## config.mk

```make
export PLATFORM = ihp-sg13g2
export DESIGN_NAME = alu_mc_flat
export DESIGN_NICKNAME = d
export VERILOG_FILES = /design/src/rtl/alu_mc_if.sv /design/src/rtl/alu_mc.sv /design/src/flat_wrapper.sv
export SDC_FILE = /design/constraint.sdc
export NUM_CORES = 1
export LEC_CHECK = 0
export BUFFER_PORTS_ARGS = -buffer_cell sg13g2_buf_2
export CAP_MARGIN = 20
export CORE_ASPECT_RATIO = 1.4
export CORE_UTILIZATION = 35
export DETAILED_ROUTE_END_ITERATION = 16
export GPL_TIMING_DRIVEN = 0
export RECOVER_POWER = 25
export SYNTH_ARGS = -nofsm -noshare
export SYNTH_HDL_FRONTEND = slang
export SYNTH_SLANG_ARGS = --single-unit
```

## constraint.sdc

```tcl
create_clock -name clk -period 2.55 [get_ports clk]
set_clock_uncertainty 0.05 [all_clocks]
set_input_delay 0 -clock clk [delete_from_list [all_inputs] [get_ports clk]]
set_output_delay 0 -clock clk [all_outputs]
set_load 0.01 [all_outputs]
```

## src/rtl/alu_mc_if.sv

```systemverilog
`timescale 1ns/1ps
// alu_mc_if: operand/result handshake bundle for the multi-cycle ALU.
// master = pipeline side issuing operations; slave = the ALU itself.
interface alu_mc_if #(
    parameter int WIDTH = 32
);
    logic             in_valid;
    logic             in_ready;
    logic [WIDTH-1:0] a;
    logic [WIDTH-1:0] b;
    logic [3:0]       sel;
    logic             out_valid;
    logic             out_ready;
    logic [WIDTH-1:0] lo;
    logic [WIDTH-1:0] hi;
    logic             zf;
    logic             dz;

    modport master (
        output in_valid, a, b, sel, out_ready,
        input  in_ready, out_valid, lo, hi, zf, dz
    );

    modport slave (
        input  in_valid, a, b, sel, out_ready,
        output in_ready, out_valid, lo, hi, zf, dz
    );
endinterface

```

## src/rtl/alu_mc.sv

```systemverilog
`timescale 1ns/1ps
// alu_mc: multi-cycle integer ALU for the MIPS EX stage.
// Single-cycle logic/arith ops, SLT/SLTU, shift-add MULTU and restoring DIVU
// producing {hi,lo}. Operands are captured on accept; results are registered
// and held in DONE until the consumer takes them.
module alu_mc #(
    parameter int WIDTH = 32
) (
    input  logic    clk,
    input  logic    rst_n,
    alu_mc_if.slave bus
);
    localparam int CW = $clog2(WIDTH + 1);

    typedef enum logic [1:0] {
        S_IDLE,
        S_MUL,
        S_DIV,
        S_DONE
    } state_e;

    typedef enum logic [3:0] {
        OP_AND   = 4'b0000,
        OP_OR    = 4'b0001,
        OP_ADD   = 4'b0010,
        OP_SUB   = 4'b0110,
        OP_SLTU  = 4'b0111,
        OP_SLT   = 4'b1101,
        OP_NOR   = 4'b1100,
        OP_MULTU = 4'b1000,
        OP_DIVU  = 4'b1001
    } op_e;

    state_e           state;
    state_e           state_nx;

    // opnd: multiplicand (MUL) or divisor (DIV)
    // acc_hi/acc_lo: partial product (MUL) or remainder/quotient-dividend (DIV)
    logic [WIDTH-1:0] opnd;
    logic [WIDTH-1:0] acc_hi;
    logic [WIDTH-1:0] acc_lo;
    logic [CW-1:0]    cnt;
    logic             last;

    logic [WIDTH-1:0] lo_r;
    logic [WIDTH-1:0] hi_r;
    logic             zf_r;
    logic             dz_r;

    logic [WIDTH-1:0] sc_lo;
    logic             div_zero;

    logic [WIDTH:0]   mul_sum;
    logic [WIDTH-1:0] mul_hi_nx;
    logic [WIDTH-1:0] mul_lo_nx;

    logic [WIDTH:0]   div_shift;
    logic [WIDTH:0]   div_diff;
    logic [WIDTH-1:0] div_hi_nx;
    logic [WIDTH-1:0] div_lo_nx;

    assign div_zero = (bus.b == '0);
    assign last     = (cnt == CW'(WIDTH - 1));

    assign bus.in_ready  = (state == S_IDLE);
    assign bus.out_valid = (state == S_DONE);
    assign bus.lo        = lo_r;
    assign bus.hi        = hi_r;
    assign bus.zf        = zf_r;
    assign bus.dz        = dz_r;

    // Single-cycle result from the live operands, used only at accept.
    always_comb begin
        sc_lo = '0;
        case (op_e'(bus.sel))
            OP_AND:  sc_lo = bus.a & bus.b;
            OP_OR:   sc_lo = bus.a | bus.b;
            OP_ADD:  sc_lo = bus.a + bus.b;
            OP_SUB:  sc_lo = bus.a - bus.b;
            OP_SLTU: sc_lo = WIDTH'(bus.a < bus.b);
            OP_SLT:  sc_lo = WIDTH'($signed(bus.a) < $signed(bus.b));
            OP_NOR:  sc_lo = ~(bus.a | bus.b);
            default: sc_lo = '0;
        endcase
    end

    // One shift-add multiply step: add multiplicand if LSB set, shift {hi,lo} right.
    always_comb begin
        mul_sum = {1'b0, acc_hi} + (acc_lo[0] ? {1'b0, opnd} : '0);
        {mul_hi_nx, mul_lo_nx} = {mul_sum, acc_lo[WIDTH-1:1]};
    end

    // One restoring-division step: shift next dividend bit into remainder, try subtract.
    // The remainder stays below the divisor, so bit WIDTH of the difference is its sign.
    always_comb begin
        div_shift = {acc_hi, acc_lo[WIDTH-1]};
        div_diff  = div_shift - {1'b0, opnd};
        if (!div_diff[WIDTH]) begin
            div_hi_nx = div_diff[WIDTH-1:0];
            div_lo_nx = {acc_lo[WIDTH-2:0], 1'b1};
        end else begin
            div_hi_nx = div_shift[WIDTH-1:0];
            div_lo_nx = {acc_lo[WIDTH-2:0], 1'b0};
        end
    end

    // State register.
    always_ff @(posedge clk or negedge rst_n) begin
        if (!rst_n) begin
            state <= S_IDLE;
        end else begin
            state <= state_nx;
        end
    end

    // Next-state decode: route accepted ops to MUL, DIV or straight to DONE.
    always_comb begin
        state_nx = state;
        case (state)
            S_IDLE: begin
                if (bus.in_valid) begin
                    if (op_e'(bus.sel) == OP_MULTU) begin
                        state_nx = S_MUL;
                    end else if (op_e'(bus.sel) == OP_DIVU && !div_zero) begin
                        state_nx = S_DIV;
                    end else begin
                        state_nx = S_DONE;
                    end
                end
            end
            S_MUL:   if (last) state_nx = S_DONE;
            S_DIV:   if (last) state_nx = S_DONE;
            S_DONE:  if (bus.out_ready) state_nx = S_IDLE;
            default: state_nx = S_IDLE;
        endcase
    end

    // Datapath: capture on accept, iterate in MUL/DIV, load result registers on completion.
    always_ff @(posedge clk or negedge rst_n) begin
        if (!rst_n) begin
            opnd   <= '0;
            acc_hi <= '0;
            acc_lo <= '0;
            cnt    <= '0;
            lo_r   <= '0;
            hi_r   <= '0;
            zf_r   <= 1'b0;
            dz_r   <= 1'b0;
        end else begin
            case (state)
                S_IDLE: begin
                    if (bus.in_valid) begin
                        cnt <= '0;
                        if (op_e'(bus.sel) == OP_MULTU) begin
                            opnd   <= bus.a;
                            acc_hi <= '0;
                            acc_lo <= bus.b;
                        end else if (op_e'(bus.sel) == OP_DIVU) begin
                            if (div_zero) begin
                                lo_r <= '1;
                                hi_r <= bus.a;
                                zf_r <= 1'b0;
                                dz_r <= 1'b1;
                            end else begin
                                opnd   <= bus.b;
                                acc_hi <= '0;
                                acc_lo <= bus.a;
                            end
                        end else begin
                            lo_r <= sc_lo;
                            hi_r <= '0;
                            zf_r <= (sc_lo == '0);
                            dz_r <= 1'b0;
                        end
                    end
                end
                S_MUL: begin
                    acc_hi <= mul_hi_nx;
                    acc_lo <= mul_lo_nx;
                    cnt    <= cnt + CW'(1);
                    if (last) begin
                        lo_r <= mul_lo_nx;
                        hi_r <= mul_hi_nx;
                        zf_r <= (mul_lo_nx == '0);
                        dz_r <= 1'b0;
                    end
                end
                S_DIV: begin
                    acc_hi <= div_hi_nx;
                    acc_lo <= div_lo_nx;
                    cnt    <= cnt + CW'(1);
                    if (last) begin
                        lo_r <= div_lo_nx;
                        hi_r <= div_hi_nx;
                        zf_r <= (div_lo_nx == '0);
                        dz_r <= 1'b0;
                    end
                end
                default: begin
                end
            endcase
        end
    end
endmodule

```

## src/flat_wrapper.sv

```systemverilog
// flat-port wrapper written by rule: the top's interface ports become plain ports
module alu_mc_flat 
#(
    parameter int WIDTH = 32
)
  (clk, rst_n, bus_in_valid, bus_a, bus_b, bus_sel, bus_out_ready, bus_in_ready, bus_out_valid, bus_lo, bus_hi, bus_zf, bus_dz);
  alu_mc_if #(.WIDTH(WIDTH)) bus_i ();
  input  logic clk;
  input  logic rst_n;
  input wire logic [$bits(bus_i.in_valid)-1:0] bus_in_valid;
  input wire logic [$bits(bus_i.a)-1:0] bus_a;
  input wire logic [$bits(bus_i.b)-1:0] bus_b;
  input wire logic [$bits(bus_i.sel)-1:0] bus_sel;
  input wire logic [$bits(bus_i.out_ready)-1:0] bus_out_ready;
  output wire logic [$bits(bus_i.in_ready)-1:0] bus_in_ready;
  output wire logic [$bits(bus_i.out_valid)-1:0] bus_out_valid;
  output wire logic [$bits(bus_i.lo)-1:0] bus_lo;
  output wire logic [$bits(bus_i.hi)-1:0] bus_hi;
  output wire logic [$bits(bus_i.zf)-1:0] bus_zf;
  output wire logic [$bits(bus_i.dz)-1:0] bus_dz;
  assign bus_i.in_valid = bus_in_valid;
  assign bus_i.a = bus_a;
  assign bus_i.b = bus_b;
  assign bus_i.sel = bus_sel;
  assign bus_i.out_ready = bus_out_ready;
  assign bus_in_ready = bus_i.in_ready;
  assign bus_out_valid = bus_i.out_valid;
  assign bus_lo = bus_i.lo;
  assign bus_hi = bus_i.hi;
  assign bus_zf = bus_i.zf;
  assign bus_dz = bus_i.dz;
  alu_mc #(.WIDTH(WIDTH)) u_core (.clk(clk), .rst_n(rst_n), .bus(bus_i));
endmodule
```

## ihp-sg13g2_excerpts/config.mk

```make
# Some lines of ihp-sg13g2/config.mk
# A value set with ?= is a default, which the design's own settings replace.
export DONT_USE_CELLS += \
sg13g2_lgcp_1 \
sg13g2_sighold \
sg13g2_slgcp_1 \
sg13g2_dfrbp_2
export IO_PLACER_V ?= Metal2
export IO_PLACER_H ?= Metal3
export CORE_MARGIN ?= 17.5
export PLACE_DENSITY ?= 0.65
export MIN_ROUTING_LAYER    ?= Metal2
export MAX_ROUTING_LAYER    ?= Metal5
```

## ihp-sg13g2_excerpts/tech.lef

```lef
# Some lines of ihp-sg13g2/lef/sg13g2_tech.lef
LAYER Metal2
  TYPE ROUTING ;
  DIRECTION VERTICAL ;
  PITCH 0.48 ;
  WIDTH 0.20 ;
END Metal2
LAYER Metal3
  TYPE ROUTING ;
  DIRECTION HORIZONTAL ;
  PITCH 0.42 ;
  WIDTH 0.20 ;
END Metal3
LAYER Metal4
  TYPE ROUTING ;
  DIRECTION VERTICAL ;
  PITCH 0.48 ;
  WIDTH 0.20 ;
END Metal4
LAYER Metal5
  TYPE ROUTING ;
  DIRECTION HORIZONTAL ;
  PITCH 0.42 ;
  WIDTH 0.20 ;
END Metal5
# Some lines of ihp-sg13g2/lef/sg13g2_stdcell.lef
SITE CoreSite
  CLASS CORE ;
  SIZE 0.48 BY 3.78 ;
END CoreSite
```

## ihp-sg13g2_excerpts/setRC.tcl

```tcl
# Some lines of ihp-sg13g2/setRC.tcl
# Resistance in kohm and capacitance in pF, per um of wire. Final timing uses extracted values instead.
set_layer_rc -layer Metal2 -resistance 2.53519E-03 -capacitance 1.69121E-04
set_layer_rc -layer Metal3 -resistance 1.54329E-03 -capacitance 1.82832E-04
set_layer_rc -layer Metal4 -resistance 6.31424E-04 -capacitance 1.66454E-04
set_layer_rc -layer Metal5 -resistance 6.84051E-04 -capacitance 8.57431E-05
set_wire_rc -signal -resistance 2.07259E-03 -capacitance 1.73072E-04
set_wire_rc -clock -resistance 2.48603E-03 -capacitance 1.44812E-04
```

## ihp-sg13g2_excerpts/cells.lib

```liberty
/* Excerpt of the cell library that the flow read, with its values unchanged. It holds, for a
   selection of cell families, the type with the most total area after synthesis of run 1. Some
   cells of the worst setup path after layout of run 1 are included. Some of that path's arcs have
   their delay table, in full. Where several tables fit an arc's edges, the slowest sets its delay;
   tables that set no delay on this path are left out. Further tables are examples, with their first
   few index points only. Other cells, attributes and tables are omitted. */
/* ihp-sg13g2/lib/sg13g2_stdcell_typ_1p20V_25C.lib */
library (sg13g2_stdcell_typ_1p20V_25C) {
  delay_model : table_lookup;
  capacitive_load_unit (1,pf);
  leakage_power_unit : "1pW";
  time_unit : "1ns";
  voltage_unit : "1V";
  nom_temperature : 25;
  nom_voltage : 1.2;
  operating_conditions (sg13g2_stdcell_typ_1p20V_25C) {
    process : 1;
    temperature : 25;
    voltage : 1.2;
  }
  lu_table_template (TIMING_DELAY_7x7ds1) {
    variable_1 : input_net_transition;
    variable_2 : total_output_net_capacitance;
  }
  power_lut_template (passive_POWER_7x1ds1) {
    variable_1 : input_transition_time;
  }
  cell (sg13g2_a21oi_1) {
    area : 9.072;
    cell_leakage_power : 114.477;
    pin (Y) {
      direction : "output";
      function : "!((A1*A2)+B1)";
      max_capacitance : 0.3;
    }
    pin (A1) {
      direction : "input";
      capacitance : 0.00301392;
    }
    pin (A2) {
      direction : "input";
      capacitance : 0.00304949;
    }
    pin (B1) {
      direction : "input";
      capacitance : 0.00287829;
    }
  }
  cell (sg13g2_a221oi_1) {
    area : 14.5152;
    pin (Y) {
      direction : "output";
      function : "!((A1*A2)+(B1*B2)+C1)";
      max_capacitance : 0.3;
      timing () {
        related_pin : "B1";
        timing_sense : negative_unate;
        timing_type : combinational;
        when : "(A1 * !A2 * B2 * !C1)";
        cell_rise (TIMING_DELAY_7x7ds1) {
          index_1 ("0.0186, 0.0966, 0.174, 0.3294, 0.6408, 1.263, 2.5074");
          index_2 ("0.001, 0.0234, 0.039, 0.0648, 0.108, 0.18, 0.3");
          values ( \
            "0.0954356, 0.296232, 0.433787, 0.660945, 1.04095, 1.67418, 2.72955", \
            "0.122105, 0.32595, 0.464102, 0.691878, 1.0722, 1.70558, 2.76193", \
            "0.141586, 0.351917, 0.490416, 0.718543, 1.0994, 1.73289, 2.78956", \
            "0.169938, 0.40228, 0.54362, 0.772564, 1.15366, 1.78748, 2.84372", \
            "0.207464, 0.48954, 0.64349, 0.881386, 1.26593, 1.90095, 2.95675", \
            "0.254606, 0.618826, 0.801697, 1.06937, 1.4767, 2.12261, 3.17955", \
            "0.323366, 0.80188, 1.03714, 1.36095, 1.83484, 2.5348, 3.6255" \
          );
        }
      }
    }
    pin (A1) {
      direction : "input";
      capacitance : 0.00296655;
    }
    pin (A2) {
      direction : "input";
      capacitance : 0.00300247;
    }
    pin (B1) {
      direction : "input";
      capacitance : 0.00292453;
    }
    pin (B2) {
      direction : "input";
      capacitance : 0.00302059;
    }
    pin (C1) {
      direction : "input";
      capacitance : 0.0028559;
    }
  }
  cell (sg13g2_buf_2) {
    area : 9.072;
    pin (X) {
      direction : "output";
      function : "A";
      max_capacitance : 0.6;
      timing () {
        related_pin : "A";
        timing_sense : positive_unate;
        timing_type : combinational;
        cell_fall (TIMING_DELAY_7x7ds1) {
          index_1 ("0.0186, 0.0966, 0.174, 0.3294, 0.6408, 1.263, 2.5074");
          index_2 ("0.001, 0.0468, 0.078, 0.1296, 0.216, 0.36, 0.6");
          values ( \
            "0.0610477, 0.122568, 0.157706, 0.215185, 0.311077, 0.470558, 0.736255", \
            "0.0973287, 0.160149, 0.195372, 0.252816, 0.348678, 0.508213, 0.773823", \
            "0.121182, 0.185907, 0.221283, 0.278717, 0.374545, 0.533945, 0.799671", \
            "0.154834, 0.224317, 0.259635, 0.317004, 0.4127, 0.572011, 0.837483", \
            "0.200369, 0.278554, 0.314848, 0.371552, 0.466412, 0.625818, 0.890958", \
            "0.25536, 0.348347, 0.386094, 0.442896, 0.537948, 0.696205, 0.961124", \
            "0.323575, 0.436744, 0.478766, 0.539276, 0.635419, 0.794093, 1.05872" \
          );
        }
      }
    }
    pin (A) {
      direction : "input";
      capacitance : 0.00261926;
    }
  }
  cell (sg13g2_dfrbpq_1) {
    area : 48.9888;
    cell_leakage_power : 510.516;
    pin (Q) {
      direction : "output";
      function : "IQ";
      max_capacitance : 0.3;
    }
    pin (CLK) {
      direction : "input";
      capacitance : 0.00276968;
      internal_power () {
        rise_power (passive_POWER_7x1ds1) {
          index_1 ("0.0186, 0.0966, 0.174");
          values ( \
            "0.0110468, 0.0106605, 0.0106869" \
          );
        }
      }
    }
    pin (D) {
      direction : "input";
      capacitance : 0.00141962;
    }
    pin (RESET_B) {
      direction : "input";
      capacitance : 0.00508666;
    }
    ff (IQ,IQN) {
      clear : "RESET_B'";
      clocked_on : "CLK";
      next_state : "D";
    }
  }
  cell (sg13g2_nand2_1) {
    area : 7.2576;
    cell_leakage_power : 81.2456;
    pin (Y) {
      direction : "output";
      function : "!(A*B)";
      max_capacitance : 0.3;
    }
    pin (A) {
      direction : "input";
      capacitance : 0.00288593;
    }
    pin (B) {
      direction : "input";
      capacitance : 0.00297812;
    }
  }
  cell (sg13g2_o21ai_1) {
    area : 9.072;
    cell_leakage_power : 126.64;
    pin (Y) {
      direction : "output";
      function : "!((A1+A2)*B1)";
      max_capacitance : 0.3;
    }
    pin (A1) {
      direction : "input";
      capacitance : 0.00337155;
    }
    pin (A2) {
      direction : "input";
      capacitance : 0.0033406;
    }
    pin (B1) {
      direction : "input";
      capacitance : 0.00320963;
    }
  }
  cell (sg13g2_xnor2_1) {
    area : 14.5152;
    pin (Y) {
      direction : "output";
      function : "!(A^B)";
      max_capacitance : 0.3;
      timing () {
        related_pin : "B";
        timing_sense : positive_unate;
        timing_type : combinational;
        when : "A";
        cell_fall (TIMING_DELAY_7x7ds1) {
          index_1 ("0.0186, 0.0966, 0.174, 0.3294, 0.6408, 1.263, 2.5074");
          index_2 ("0.001, 0.0234, 0.039, 0.0648, 0.108, 0.18, 0.3");
          values ( \
            "0.0719399, 0.16319, 0.226812, 0.332832, 0.510714, 0.807499, 1.30246", \
            "0.103958, 0.197621, 0.261463, 0.36738, 0.544958, 0.841922, 1.3369", \
            "0.124748, 0.219568, 0.283388, 0.389361, 0.566959, 0.863857, 1.35867", \
            "0.154555, 0.252014, 0.315671, 0.421833, 0.598694, 0.895938, 1.39053", \
            "0.19492, 0.296388, 0.360298, 0.466335, 0.643191, 0.939194, 1.43381", \
            "0.244924, 0.354675, 0.419307, 0.524735, 0.701758, 0.997893, 1.49123", \
            "0.304219, 0.432399, 0.497355, 0.60497, 0.782212, 1.07803, 1.5721" \
          );
        }
      }
    }
    pin (A) {
      direction : "input";
      capacitance : 0.00562179;
    }
    pin (B) {
      direction : "input";
      capacitance : 0.00508831;
    }
  }
}
```

# Yosys cells after proc, flatten, opt, wreduce, memory -nomap -nowiden
# Index checks and enable logic that the tools add are counted.
dict set report op_classes {
  shift 0
  eq_ne 22
  bitwise 3
  magnitude_cmp 2
  reduce_logical 18
  addsub 5
  n_div 0
  n_mul 0
  n_mux 52
}
# operator count
set op_table {}
lappend op_table {{$mux 32} 25}
lappend op_table {{$pmux 32 s3} 4}
lappend op_table {{$pmux 32 s7} 1}
lappend op_table {{$logic_not 32->1} 4}
lappend op_table {{$lt 32x32->1} 2}
lappend op_table {{$add 32x33->33} 1}
lappend op_table {{$sub 33x32->33} 1}
lappend op_table {{$add 32x32->32} 1}
lappend op_table {{$and 32x32->32} 1}
lappend op_table {{$not 32->32} 1}
lappend op_table {{$or 32x32->32} 1}
lappend op_table {{$sub 32x32->32} 1}
lappend op_table {{$eq 4x4->1 const B} 4}
lappend op_table {{$mux 1} 13}
lappend op_table {{$pmux 6 s2} 1}
lappend op_table {{$eq 4x3->1 const B} 2}
lappend op_table {{$mux 2} 4}
lappend op_table {{$ne 2x2->1 const B} 4}
lappend op_table {{$reduce_and 4->1} 2}
lappend op_table {{$add 6x1->6 const B} 1}
lappend op_table {{$eq 6x5->1 const B} 1}
lappend op_table {{$mux 6} 1}
lappend op_table {{$ne 2x1->1 const B} 3}
lappend op_table {{$pmux 2 s3} 1}
lappend op_table {{other kinds (20)} 22}
dict set report word_totals {
  reg_bits 170
  elab_cells 111
  ramBits 0
  latch_bits 0
  romBits 0
  mem_count 0
  out_inout_bits 68
  in_bits 72
}

# Longest topological paths before layout
# Gate-level depths: netlist of run 1.
dict set report depth {
  ltp_word 8
  ltp_mapped 22
  ltp_nobuf 15
}

# Least setup slack after synthesis of run 1
# No wires, ideal clock.
dict set report synth_timing {
  kind {input to register}
  startpoint {input port bus_b[6]}
  endpoint {register u_core.zf_r (netlist: u_core.bus.zf)}
  path_stages 21
  arrival_ns 2.293
  setup_slack_ns 0.090
  t_required_ns 2.383
  setup_time_ns 0.117
  path_cell_list {buf_8 nand2b_1 buf_8 nand4_1 nor4_2 a22oi_1 buf_4 a21o_1 buf_8 a221oi_1 buf_4 a21o_1 buf_4 a22oi_1 nor4_1 or3_1 xnor2_1 a221oi_1 nand4_1 nor4_2 a21o_1}
}
dict set report synth_between {
  elab_chain_len 8
  elab_cells_between_ends 16
  cone_classes {add/sub (2); order compare (2); eq/ne (1); mux (5); bitwise (3); reduce/logical (3)}
}
# item line_no
set synth_lines {}
lappend synth_lines {{start, declared} flat_wrapper.sv:12} ;# input wire logic [$bits(bus_i.b)-1:0] bus_b;
lappend synth_lines {{parallel branches: the longest is 8 deep, another holds $sub 32x32->32} n/a}
lappend synth_lines {{end signal, assigned} alu_mc.sv:172} ;# zf_r <= (sc_lo == '0);
lappend synth_lines {{end signal, assigned} alu_mc.sv:184} ;# zf_r <= (mul_lo_nx == '0);
lappend synth_lines {{end signal, assigned} alu_mc.sv:195} ;# zf_r <= (div_lo_nx == '0);
lappend synth_lines {{end, declared} alu_mc.sv:47} ;# logic zf_r;
# Several ways; the timed one is not identified. The select of a mux whose other input is x is not followed.
# A chain may end at the register's enable or synchronous reset.

# Final worst setup path of run 1
dict set report layout_timing {
  startpoint {register u_core.opnd[5]}
  endpoint {register u_core.hi_r[27] (netlist: u_core.bus.hi[27])}
}
dict set report layout_between {
  elab_chain_len 4
  elab_cells_between_ends 7
  cone_classes {add/sub (2); mux (5)}
}
# item line_no
set layout_lines {}
lappend layout_lines {{start, declared} alu_mc.sv:39} ;# logic [WIDTH-1:0] opnd;
lappend layout_lines {{start signal, assigned} alu_mc.sv:155} ;# opnd <= bus.a;
lappend layout_lines {{start signal, assigned} alu_mc.sv:165} ;# opnd <= bus.b;
lappend layout_lines {{$sub 33x32->33 or $mux 32 (tied branches)} {alu_mc.sv:97, alu_mc.sv:89}}
lappend layout_lines {{$mux 32 or $add 32x33->33 (tied branches)} {alu_mc.sv:98, alu_mc.sv:89}}
lappend layout_lines {{$mux 32 (on tied branches)} {alu_mc.sv:192, alu_mc.sv:181}}
lappend layout_lines {{$pmux 32 s3 (*)} alu_mc.sv:150} ;# case (state)
lappend layout_lines {{end signal, assigned} alu_mc.sv:161} ;# hi_r <= bus.a;
lappend layout_lines {{end signal, assigned} alu_mc.sv:183} ;# hi_r <= mul_hi_nx;
lappend layout_lines {{end signal, assigned} alu_mc.sv:194} ;# hi_r <= div_hi_nx;
lappend layout_lines {{end, declared} alu_mc.sv:46} ;# logic [WIDTH-1:0] hi_r;
# Mark *: on every way between the ends. The rest lies on a longest branch, timed or not. The select of a mux whose other input is x is not followed.

# The excerpt's cells in the synthesized netlist of run 1
# cell_type count total_area_um2
set synth_cell_usage {}
lappend synth_cell_usage {dfrbpq_1 170 8328.1}
lappend synth_cell_usage {a21oi_1 296 2685.3}
lappend synth_cell_usage {o21ai_1 266 2413.2}
lappend synth_cell_usage {nand2_1 291 2112.0}
lappend synth_cell_usage {xnor2_1 111 1611.2}
lappend synth_cell_usage {a221oi_1 102 1480.6}
lappend synth_cell_usage {buf_2 80 725.8}
lappend synth_cell_usage {{types not in the excerpt (30)} 1474 14434.9}
lappend synth_cell_usage {{all cells} 2790 33790.9}

# Cell delays on the worst setup path of the routed design of run 1
# With extracted wires. A load is pins plus wire; the timer also models wire resistance, so a delay can differ from the table's value at that load.
dict set report layout_path_start {
  kind {register to register}
  launch_clock_arrival_ns 0.3004
}
# cell_type pins edges wire_delay_in_ns in_slew_ns load_cap_pF arc_delay_ns
set layout_path_arcs {}
lappend layout_path_arcs {dfrbpq_2 CLK->Q rise->fall 0.0000 0.0215 0.0102 0.1807}
lappend layout_path_arcs {buf_8 A->X fall->fall 0.0001 0.0294 0.0304 0.0784}
lappend layout_path_arcs {buf_16 A->X fall->fall 0.0003 0.0266 0.0488 0.0750}
lappend layout_path_arcs {nand2b_2 B->Y fall->rise 0.0012 0.0249 0.0168 0.0451}
lappend layout_path_arcs {buf_1 A->X rise->rise 0.0003 0.0499 0.0034 0.0701}
lappend layout_path_arcs {buf_1 A->X rise->rise 0.0000 0.0249 0.0045 0.0626}
lappend layout_path_arcs {nand4_1 C->Y rise->fall 0.0000 0.0279 0.0042 0.1081}
lappend layout_path_arcs {a21o_1 A1->X fall->fall 0.0000 0.0881 0.0141 0.1561}
lappend layout_path_arcs {nand2_2 B->Y fall->rise 0.0002 0.0602 0.0147 0.0602}
lappend layout_path_arcs {a221oi_1 B1->Y rise->fall 0.0003 0.0485 0.0034 0.0682}
lappend layout_path_arcs {buf_2 A->X fall->fall 0.0000 0.0710 0.0262 0.1192}
lappend layout_path_arcs {o21ai_1 A1->Y fall->rise 0.0011 0.0530 0.0183 0.2018}
lappend layout_path_arcs {{(+2 left out)} n/a n/a n/a n/a n/a n/a}
lappend layout_path_arcs {a21oi_2 A1->Y rise->fall 0.0002 0.0374 0.0074 0.0568}
lappend layout_path_arcs {a221oi_1 C1->Y fall->rise 0.0001 0.0491 0.0141 0.1701}
lappend layout_path_arcs {buf_1 A->X rise->rise 0.0002 0.2355 0.0078 0.1359}
lappend layout_path_arcs {nor3_2 C->Y rise->fall 0.0001 0.0471 0.0073 0.0383}
lappend layout_path_arcs {a22oi_1 B1->Y fall->rise 0.0001 0.0358 0.0173 0.1608}
lappend layout_path_arcs {buf_2 A->X rise->rise 0.0004 0.1771 0.0319 0.1672}
lappend layout_path_arcs {buf_8 A->X rise->rise 0.0004 0.0773 0.0277 0.0947}
lappend layout_path_arcs {buf_16 A->X rise->rise 0.0007 0.0291 0.0926 0.0770}
lappend layout_path_arcs {a21oi_2 A1->Y rise->fall 0.0011 0.0358 0.0099 0.0617}
lappend layout_path_arcs {xnor2_1 B->Y fall->fall 0.0001 0.0494 0.0095 0.1196}
lappend layout_path_arcs {a221oi_1 B1->Y fall->rise 0.0001 0.0866 0.0118 0.2166}
lappend layout_path_arcs {a22oi_1 B2->Y rise->fall 0.0002 0.2244 0.0024 0.0898}
dict set report layout_capture {
  arrival_ns 3.1992
  t_required_ns 2.6659
  setup_slack_ns -0.5333
}

==> out/qor.txt, run 1 <==
Int Power: 13.4 mW
synthesized area per cell: 12.1 µm²
dpl hpwl: 99,100 µm
via count: 24,300
Yosys warnings: 1
commonest register cell after synthesis: dfrbpq_1
Final WS setup: -533 ps
CP max stage cell: a221oi_1
Wirelength per Cell: 36.9 µm
H-tree depth: 5
dpl ws: -1520 ps
Detailed Routing Iterations Pass 1: 5
Setup crit end kind: flip-flop
failing checks: fanout limit, setup timing
post-synthesis net count: 2,862
drc violations: 0
clock slew at reported path FFs: 20 ps
CP max FO: 8
IO Count: 140
max incr delay on CP: 220 ps
row cnt: 96
VDD IR max: 18.1 mV
Seq cells post-synth: 170
Tap Cells: 0
cell area after synthesis: 33,800 µm²
Area growth syn-to-layout: 25.4%
final setup vio count: 68
fin crit period: 3080 ps
max-fanout violation count: 1
vias in the first global route: 22,100
utilization after layout: 0.445
sequential share of power: 0.272
first-pass GRT wire length: 176,000 µm
RSZ-0062 raised after global routing: true
WP data arrival: 3200 ps
Clk pwr share: 0.180
clock buffer depth: 3
final hold viol count: 0
max cap viols: 0
Inserted Diodes: 0
chip height: 403 µm
Mapped Cells: 2,790
Starting Density: 0.355
power density over the cells: 520 nW/µm²
actual slew at the worst max-slew pin: 416 ps
Core Area: 95,100 µm²
Worst setup SP type: flip-flop
Via density: 7.12
Worst Path Buf+Inv: 10
clock latency on the worst-skew pair: 300 ps
port bufs: 84
Clock Sinks: 170
die area: 120,000 µm²
CTS buffer count: 49
CTS root buf: buf_16
CTS tree: done
Sw Ratio: 0.392
initial DRC count: 2,745
most frequent cells in the layout: buf_1, nand2_1, o21ai_1
antenna viol nets, final: 0
fin. max-slew vios: 0
part of the cycle the worst path needs: 1.21
commonest non-fill, non-tap cell in the layout: buf_1
maximum clock frequency: 324 MHz
initial antenna violation count: 0
Logic pwr share: 0.548
Overflow after GRT: 0
Critical Path RT: 2670 ps
GPL Wtd Cong: 0.551
Switch Pwr: 8.63 mW
DRT Wirelength: 126,000 µm
outcome: finished, violations left
Netlist cell types: 37
Die X-Extent: 298 µm
hold crit path type: input port to flip-flop
leakage: 3550 nW
post-synthesis sequential area ratio: 0.246
share of cells above drive strength 1: 0.140
CP top delay family: compound AO/OA/AOI/OAI gates
total routing usage reported by global routing: 0.133
largest net degree at the start of global routing: 17
relative slew slack: 0.834
WS Path Type: flip-flop to flip-flop
nets@finish: 3,477
[sequential cells by signal, indices dropped and copies added, names as in the netlist]
register / count
u_core.bus.hi: 32
u_core.bus.zf: 1
u_core.cnt: 6
u_core.state: 2
u_core.bus.lo: 32
u_core.acc_hi: 32
u_core.acc_lo: 32
u_core.opnd: 32
u_core.bus.dz: 1
[power by group through the flow]
| stage | clock [mW] | sequential [mW] | combinational, mW |
|---|---|---|---|
| 5_1_grt | 4.08 | 6.08 | 12.9 |
| 2_1_floorplan | 0 | 5.84 | 6.65 |
| 3_5_place_dp | 0 | 5.92 | 9.86 |
| 3_3_place_gp | 0 | 5.94 | 9.28 |
| 6_report | 3.97 | 5.99 | 12.1 |
| 4_1_cts | 3.96 | 5.96 | 11.3 |
[repair_timing]
action / 4_1_cts / 5_1_grt
gates resized for setup: 237 / 76
hold buffers: 27 / 1
endpoints found under the setup margin: 111 / 83
setup buffers: 203 / 64
pin swaps: 141 / 94
hold endpoints to repair: 27 / 1
[layout make-up]
class                      count  area (µm²)
multi-input combinational   2104       21600
buffer                       332        3440
clock inverter                10        54.4
fill                        5936       52700
timing repair buffer         587        5760
clock buffer                  49        2220
inverter                     161         900
sequential                   170        8350
[synthesized netlist by cell type (43+ instances only)]
cell	instances	area [µm²]
a21o_1	57	724
a21oi_1	296	2690
a221oi_1	102	1480
a22oi_1	156	1690
and2_1	51	463
buf_1	211	1530
buf_2	80	726
buf_4	43	624
dfrbpq_1	170	8330
inv_1	155	844
mux2_1	58	1050
nand2_1	291	2110
nand2b_1	65	590
nand3_1	83	753
nor2_1	223	1620
nor2b_1	61	553
nor3_1	56	508
o21ai_1	266	2410
xnor2_1	111	1610
xor2_1	63	914
[cell families after synthesis]
family	count (synthesis)	synth area share
AOI/OAI and AO/OA	884	0.269
and+or+nand+nor	988	0.252
DFF	170	0.246
buffers and inverters	516	0.126
xor gates and xnor gates	174	0.0747
muxes	58	0.0311
[worst register-to-register path, delay by kind of cell (launching register included)]
kind,cells,stage delay [ps]
AND/OR/NAND/NOR,4,260
AO/OA/AOI/OAI,10,1370
buffers and inverters,10,990
XOR/XNOR,1,120
flip-flops,1,180
[layer usage]
layer / vias to the layer above / GRT usage / wire length, µm
Metal1: 11000 / - / -
Metal2: 11300 / 0.320 / 53800
Metal3: 1904 / 0.187 / 50400
Metal4: 59 / 0.0418 / 21500
Metal5: - / 0.000171 / 315
[final timing paths]
check,to,startpoint,depth (start not counted),slack [ps]
setup / recovery,u_core.bus.hi[27]$_DFFE_PN0P_,u_core.opnd[5]$_DFFE_PN0P_,25,-530
hold / removal,u_core.bus.hi[27]$_DFFE_PN0P_,bus_a[27],3,60
setup reg to reg,u_core.bus.hi[27]$_DFFE_PN0P_,u_core.opnd[5]$_DFFE_PN0P_,25,-530
hold reg to reg,u_core.bus.lo[8]$_DFFE_PN0P_,u_core.bus.lo[8]$_DFFE_PN0P_,2,240
max in group asynchronous,u_core.bus.hi[6]$_DFFE_PN0P_,rst_n,6,1330
min in group asynchronous,u_core.bus.lo[27]$_DFFE_PN0P_,rst_n,3,230
[through the flow]
stage / cells / hold slack (ps) / instance area, µm² / total power [mW] / setup TNS [ps]
5_1_grt: 3413 / 26.0 / 42400 / 23.1 / -38080
4_1_cts: 3373 / 5.36 / 41600 / 21.2 / -13750
3_3_place_gp: 2874 / 189 / 34600 / 15.2 / -41700
6_report: 3413 / 56.3 / 42400 / 22.0 / -29810
2_1_floorplan: 2790 / 47.0 / 33800 / 12.5 / 0
3_5_place_dp: 3111 / 187 / 36300 / 15.8 / -97390
(Power assumes the default switching activity.)
==> run 2, diff against run 1 <==
--- a/config.mk
+++ b/config.mk
@@ -8,9 +8,11 @@
 export BUFFER_PORTS_ARGS = -buffer_cell sg13g2_buf_2
 export CAP_MARGIN = 20
 export CORE_ASPECT_RATIO = 1.4
-export CORE_UTILIZATION = 35
+export CORE_UTILIZATION = 39
+export CTS_BUF_LIST = sg13g2_buf_16
 export DETAILED_ROUTE_END_ITERATION = 16
 export GPL_TIMING_DRIVEN = 0
+export MAX_ROUTING_LAYER = Metal4
 export RECOVER_POWER = 25
 export SYNTH_ARGS = -nofsm -noshare
 export SYNTH_HDL_FRONTEND = slang
==> out/qor.txt, run 2 (synthesis results as in run 1) <==
Clock Sinks: 170 (unchanged)
CP max FO: 5 (was 8)
Setup crit end kind: flip-flop (unchanged)
final setup vio count: 68 (unchanged)
Core Area: 85,400 µm² (was 95,100 µm²)
chip height: 383 µm (was 403 µm)
Final WS setup: -536 ps (was -533 ps)
via count: 25,000 (was 24,300)
outcome: finished, violations left (unchanged)
total routing usage reported by global routing: 0.203 (was 0.133)
H-tree depth: 5 (unchanged)
final hold viol count: 0 (unchanged)
port bufs: 84 (unchanged)
relative slew slack: 0.839 (was 0.834)
clock buffer depth: 3 (unchanged)
share of cells above drive strength 1: 0.152 (was 0.140)
antenna viol nets, final: 0 (unchanged)
IO Count: 140 (unchanged)
non-filler cells, final: 3,439 (was 3,413)
clock latency on the worst-skew pair: 300 ps (about the same)
actual slew at the worst max-slew pin: 405 ps (was 416 ps)
VDD IR max: 18.2 mV (was 18.1 mV)
WHS Path Cells: 5 (was 3)
drc violations: 0 (unchanged)
initial antenna violation count: 0 (unchanged)
DRT Wirelength: 127,000 µm (was 126,000 µm)
Tap Cells: 0 (unchanged)
dpl hpwl: 99,900 µm (was 99,100 µm)
most frequent cells in the layout: buf_1, nand2_1, o21ai_1 (unchanged)
WP data arrival: 3210 ps (was 3200 ps)
first-pass GRT wire length: 179,000 µm (was 176,000 µm)
nets@finish: 3,503 (was 3,477)
maximum clock frequency: 324 MHz (about the same)
dpl ws: -1610 ps (was -1520 ps)
leakage: 2940 nW (was 3550 nW)
fin. max-slew vios: 0 (unchanged)
CTS tree: done (unchanged)
clock slew at reported path FFs: 20 ps (about the same)
max cap viols: 0 (unchanged)
part of the cycle the worst path needs: 1.21 (about the same)
hold crit path type: input port to flip-flop (unchanged)
fin crit period: 3090 ps (was 3080 ps)
CTS root buf: buf_16 (unchanged)
Via density: 7.28 (was 7.12)
WS Path Type: flip-flop to flip-flop (unchanged)
Overflow after GRT: 0 (unchanged)
commonest non-fill, non-tap cell in the layout: buf_1 (unchanged)
GPL Wtd Cong: 0.711 (was 0.551)
fill count: 5,118 (was 5,936)
vias in the first global route: 22,900 (was 22,100)
utilization after layout: 0.501 (was 0.445)
die area: 109,000 µm² (was 120,000 µm²)
Wirelength per Cell: 36.9 µm (about the same)
RSZ-0062 raised after global routing: true (unchanged)
Worst setup SP type: flip-flop (unchanged)
failing checks: fanout limit, setup timing (unchanged)
row cnt: 91 (was 96)
CTS buffer count: 49 (unchanged)
initial DRC count: 3,027 (was 2,745)
Critical Path RT: 2670 ps (about the same)
Inserted Diodes: 0 (unchanged)
Die X-Extent: 284 µm (was 298 µm)
R2R cell count: 22 (was 25)
Starting Density: 0.396 (was 0.355)
power density over the cells: 517 nW/µm² (was 520 nW/µm²)
largest net degree at the start of global routing: 17 (unchanged)
max-fanout violation count: 1 (unchanged)
Detailed Routing Iterations Pass 1: 5 (unchanged)
Area growth syn-to-layout: 26.6% (was 25.4%)
placed instance count: 3,110 (was 3,111)
==> run 2: path summary, 6_finish.rpt <==
| kind | start | to | slack [ps] |
|---|---|---|---|
| min | bus_b[2] | u_core.opnd[2]$_DFFE_PN0P_ | 50 |
| max | u_core.acc_hi[0]$_DFFE_PN0P_ | u_core.bus.hi[0]$_DFFE_PN0P_ | -540 |
| min in group asynchronous | rst_n | u_core.state[1]$_DFFE_PN0P_ | 190 |
| min reg2reg | u_core.bus.lo[8]$_DFFE_PN0P_ | u_core.bus.lo[8]$_DFFE_PN0P_ | 240 |
| max reg2reg | u_core.acc_hi[0]$_DFFE_PN0P_ | u_core.bus.hi[0]$_DFFE_PN0P_ | -540 |
| max in group asynchronous | rst_n | u_core.bus.hi[3]$_DFFE_PN0P_ | 1180 |
==> run 2: worst max-delay path, stage by stage (launching register included) <==
cell and delay [ps]:
dfrbpq_2 190, buf_8 80, nand2b_1 100, a221oi_1 210, a21o_1 150, nand2_2 70
a221oi_1 140, buf_2 150, o21ai_1 70, buf_2 100, a21o_1 140, a21o_2 160
a22oi_1 120, o21ai_1 110, buf_1 90, nand3_1 90, buf_4 130, buf_1 110
buf_2 120, a21oi_2 70, xor2_1 110, a221oi_1 280, a21oi_1 120
==> run 2: metrics by stage <==
| stage | power (mW) | TNS [ps] | hold slack [ps] | cell area, µm² |
|---|---|---|---|---|
| after floorplan | 12.5 | 0 | 47.0 | 33800 |
| after global placement | 15.1 | -37650 | 189 | 34600 |
| after detailed placement | 15.8 | -99890 | 180 | 36300 |
| after CTS | 21.3 | -14290 | 1.27 | 42000 |
| after global routing | 23.1 | -36330 | 2.57 | 42800 |
| final | 22.1 | -27120 | 47.4 | 42800 |
==> run 2: final cells by class <==
class                      count  area (µm²)  area share
buffer                       329        3380      0.0789
sequential                   170        8360       0.195
timing repair buffer         616        6170       0.144
inverter                     161         905      0.0212
clock inverter                10        54.4     0.00127
clock buffer                  49        2220      0.0519
multi-input combinational   2104       21700       0.507
==> run 2: where the power goes <==
group          internal [mW]  switching, mW
registers               5.46          0.543
clock network           2.80           1.17
logic                   5.15           6.99
==> run 2: what timing repair did <==
action / in CTS / in global routing
hold buffers: 22 / 1
gates cloned: 0 / 0
gates resized for setup: 268 / 112
endpoints found under the setup margin: 114 / 82
setup buffers: 234 / 69
endpoints found under the hold margin: 27 / 1
pin swaps: 135 / 112
==> run 2: per-layer routing <==
| metal | vias to the layer above | wire length, µm | GRT usage |
|---|---|---|---|
| Metal1 | 11100 | - | - |
| Metal2 | 11400 | 53500 | 0.355 |
| Metal3 | 2514 | 48900 | 0.198 |
| Metal4 | 0 | 24500 | 0.0563 |
| Metal5 | - | 0 | - |
==> run 3, diff against run 2 <==
--- a/config.mk
+++ b/config.mk
@@ -5,6 +5,7 @@
 export SDC_FILE = /design/constraint.sdc
 export NUM_CORES = 1
 export LEC_CHECK = 0
+export ABC_AREA = 1
 export BUFFER_PORTS_ARGS = -buffer_cell sg13g2_buf_2
 export CAP_MARGIN = 20
 export CORE_ASPECT_RATIO = 1.4
@@ -13,7 +14,9 @@
 export DETAILED_ROUTE_END_ITERATION = 16
 export GPL_TIMING_DRIVEN = 0
 export MAX_ROUTING_LAYER = Metal4
+export PLACE_DENSITY_LB_ADDON = 0.15
 export RECOVER_POWER = 25
+export SKIP_LAST_GASP = 1
 export SYNTH_ARGS = -nofsm -noshare
 export SYNTH_HDL_FRONTEND = slang
 export SYNTH_SLANG_ARGS = --single-unit
==> out/qor.txt, run 3 <==
clock buffer depth: 3 (unchanged)
drc violations: 0 (unchanged)
Inserted Diodes: 0 (unchanged)
initial antenna violation count: 0 (unchanged)
final hold viol count: 0 (unchanged)
commonest register cell after synthesis: dfrbpq_1 (unchanged)
post-synthesis sequential area ratio: 0.281 (was 0.246)
Critical Path RT: 2680 ps (was 2670 ps)
VDD IR max: 23.0 mV (was 18.2 mV)
antenna viol nets, final: 0 (unchanged)
outcome: finished, violations left (unchanged)
IO Count: 140 (unchanged)
DRT Wirelength: 98,600 µm (was 127,000 µm)
max incr delay on CP: 230 ps (was 280 ps)
GPL Wtd Cong: 0.651 (was 0.711)
Metal4 global-route usage: 0.0199 (was 0.0563)
CTS tree: done (unchanged)
R2R cell count: 42 (was 22)
utilization after layout: 0.491 (was 0.501)
leakage: 2590 nW (was 2940 nW)
max-fanout violation count: 1 (unchanged)
Tap Cells: 0 (unchanged)
placed standard-cell area: 31,400 µm² (was 36,300 µm²)
actual slew at the worst max-slew pin: 399 ps (was 405 ps)
Via density: 6.46 (was 7.28)
nets@finish: 3,134 (was 3,503)
PnR Total Power: 24.2 mW (was 22.1 mW)
Core Area: 74,600 µm² (was 85,400 µm²)
Setup crit end kind: flip-flop (unchanged)
failing checks: fanout limit, setup timing (unchanged)
synthesized area per cell: 11.5 µm² (was 12.1 µm²)
dpl hpwl: 79,200 µm (was 99,900 µm)
row cnt: 85 (was 91)
fin area: 36,700 µm² (was 42,800 µm²)
non-filler cells, final: 3,071 (was 3,439)
max cap viols: 0 (unchanged)
placed instance count: 2,791 (was 3,110)
share of cells above drive strength 1: 0.186 (was 0.152)
WP data arrival: 3610 ps (was 3210 ps)
share of the synthesized area in the top cell type: 0.281 (was 0.246)
H-tree depth: 5 (unchanged)
CP max FO: 3 (was 5)
Starting Density: 0.397 (was 0.396)
relative slew slack: 0.841 (was 0.839)
CP max stage cell: dfrbpq_2 (was a221oi_1)
vias in the first global route: 18,400 (was 22,900)
Top cell by count, worst path: buf_1
WHS Path Cells: 5 (unchanged)
Worst setup SP type: flip-flop (unchanged)
Die X-Extent: 268 µm (was 284 µm)
commonest non-fill, non-tap cell in the layout: buf_1 (unchanged)
CTS root buf: buf_16 (unchanged)
clock latency on the worst-skew pair: 300 ps (about the same)
via count: 19,800 (was 25,000)
Setup TNS: -51,160 ps (was -27,120 ps)
cell area after synthesis: 29,600 µm² (was 33,800 µm²)
CP Depth: 42 (was 22)
maximum clock frequency: 288 MHz (was 324 MHz)
most frequent cells in the layout: buf_1, nand2_1, inv_1 (was buf_1, nand2_1, o21ai_1)
Yosys warnings: 1 (unchanged)
Seq cells post-synth: 170 (unchanged)
dpl ws: -1380 ps (was -1610 ps)
first-pass GRT wire length: 141,000 µm (was 179,000 µm)
clock slew at reported path FFs: 20 ps (about the same)
part of the cycle the worst path needs: 1.36 (was 1.21)
Synth area leader: dfrbpq_1 (unchanged)
Wirelength per Cell: 32.1 µm (was 36.9 µm)
largest net degree at the start of global routing: 17 (unchanged)
GRT busiest layer: Metal2 (unchanged)
Area growth syn-to-layout: 23.7% (was 26.6%)
Synth area leaders: dfrbpq_1, nand2_1, a21oi_1 (was dfrbpq_1, a21oi_1, o21ai_1)
Detailed Routing Iterations Pass 1: 5 (unchanged)
port bufs: 83 (was 84)
fin crit period: 3480 ps (was 3090 ps)
post-synthesis net count: 2,653 (was 2,862)
total routing usage reported by global routing: 0.180 (was 0.203)
die area: 96,800 µm² (was 109,000 µm²)
power density over the cells: 660 nW/µm² (was 517 nW/µm²)
Mapped Cells: 2,581 (was 2,790)
WS Path Type: flip-flop to flip-flop (unchanged)
top-count cell post-synth: nand2_1 (was a21oi_1)
CP top delay family: buffers and inverters (was compound AO/OA/AOI/OAI gates)
Final WS setup: -926 ps (was -536 ps)
fin. max-slew vios: 0 (unchanged)
worst hold margin: 50.7 ps (was 47.4 ps)
chip height: 361 µm (was 383 µm)
CTS buffer count: 49 (unchanged)
RSZ-0062 raised after global routing: true (unchanged)
Netlist cell types: 35 (was 37)
initial DRC count: 1,918 (was 3,027)
final setup vio count: 70 (was 68)
most instantiated cells after synthesis: nand2_1, inv_1, nor2_1, a21oi_1, o21ai_1 (was a21oi_1, nand2_1, o21ai_1, nor2_1, buf_1)
grt Metal3 use: 0.185 (was 0.198)
Clock Sinks: 170 (unchanged)
Metal2 Resource Use GR: 0.334 (was 0.355)
hold crit path type: input port to flip-flop (unchanged)
Overflow after GRT: 0 (unchanged)
Worst Path Buf+Inv: 22 (was 7)
==> run 3: final cells by class <==
class / instances / area (µm²)
sequential: 170 / 8340
fill: 4656 / 38000
clock buffer: 49 / 2220
buffer: 177 / 2280
multi-input combinational: 1901 / 17600
timing repair buffer: 431 / 4150
inverter: 332 / 1970
clock inverter: 11 / 59.9
==> run 3: what timing repair did <==
| item | in CTS | in global routing |
|---|---|---|
| hold buffers | 54 | 2 |
| endpoints found under the hold margin | 58 | 2 |
| pin swaps | 13 | 56 |
| setup buffers | 126 | 70 |
| setup endpoints to repair | 110 | 109 |
| gates resized for setup | 59 | 130 |
==> run 3: tightest hold or removal path: cells and delay by family <==
family	cells	cell delay, ps
AO/OA/AOI/OAI	2	140
buffers and inverters	2	150
AND/OR/NAND/NOR	1	80
==> run 3: report_power, final <==
part           total, mW  internal [mW]  switching (mW)
Combinational       14.0           5.83            8.15
Clock               3.95           2.80            1.15
Sequential          6.27           5.66           0.616
Total               24.2           14.3            9.92
==> run 3: final timing paths <==
check / startpoint / to / slack (ps)
min in group asynchronous: rst_n / u_core.cnt[4]$_DFFE_PN0P_ / 330
setup / recovery: u_core.opnd[1]$_DFFE_PN0P_ / u_core.bus.hi[13]$_DFFE_PN0P_ / -930
hold reg to reg: u_core.acc_hi[10]$_DFFE_PN0P_ / u_core.acc_hi[10]$_DFFE_PN0P_ / 240
setup reg to reg: u_core.opnd[1]$_DFFE_PN0P_ / u_core.bus.hi[13]$_DFFE_PN0P_ / -930
hold / removal: bus_a[14] / u_core.opnd[14]$_DFFE_PN0P_ / 50
max in group asynchronous: rst_n / u_core.bus.hi[28]$_DFFE_PN0P_ / 1560
==> run 3: logic make-up (layout without fill, tap and decap cells) <==
group | Yosys count | after routing | share of synthesized area
buffers and inverters | 510 | 1000 | 0.141
flip-flops | 170 | 170 | 0.281
AND/OR/NAND/NOR | 1238 | 1238 | 0.351
XOR/XNOR | 59 | 59 | 0.0289
AO/OA/AOI/OAI | 604 | 604 | 0.198
==> run 3: per-layer routing <==
layer / vias up / wire length, µm
Metal1: 9440 / -
Metal2: 9204 / 48100
Metal3: 1181 / 39200
Metal4: 0 / 11300
Metal5: - / 0
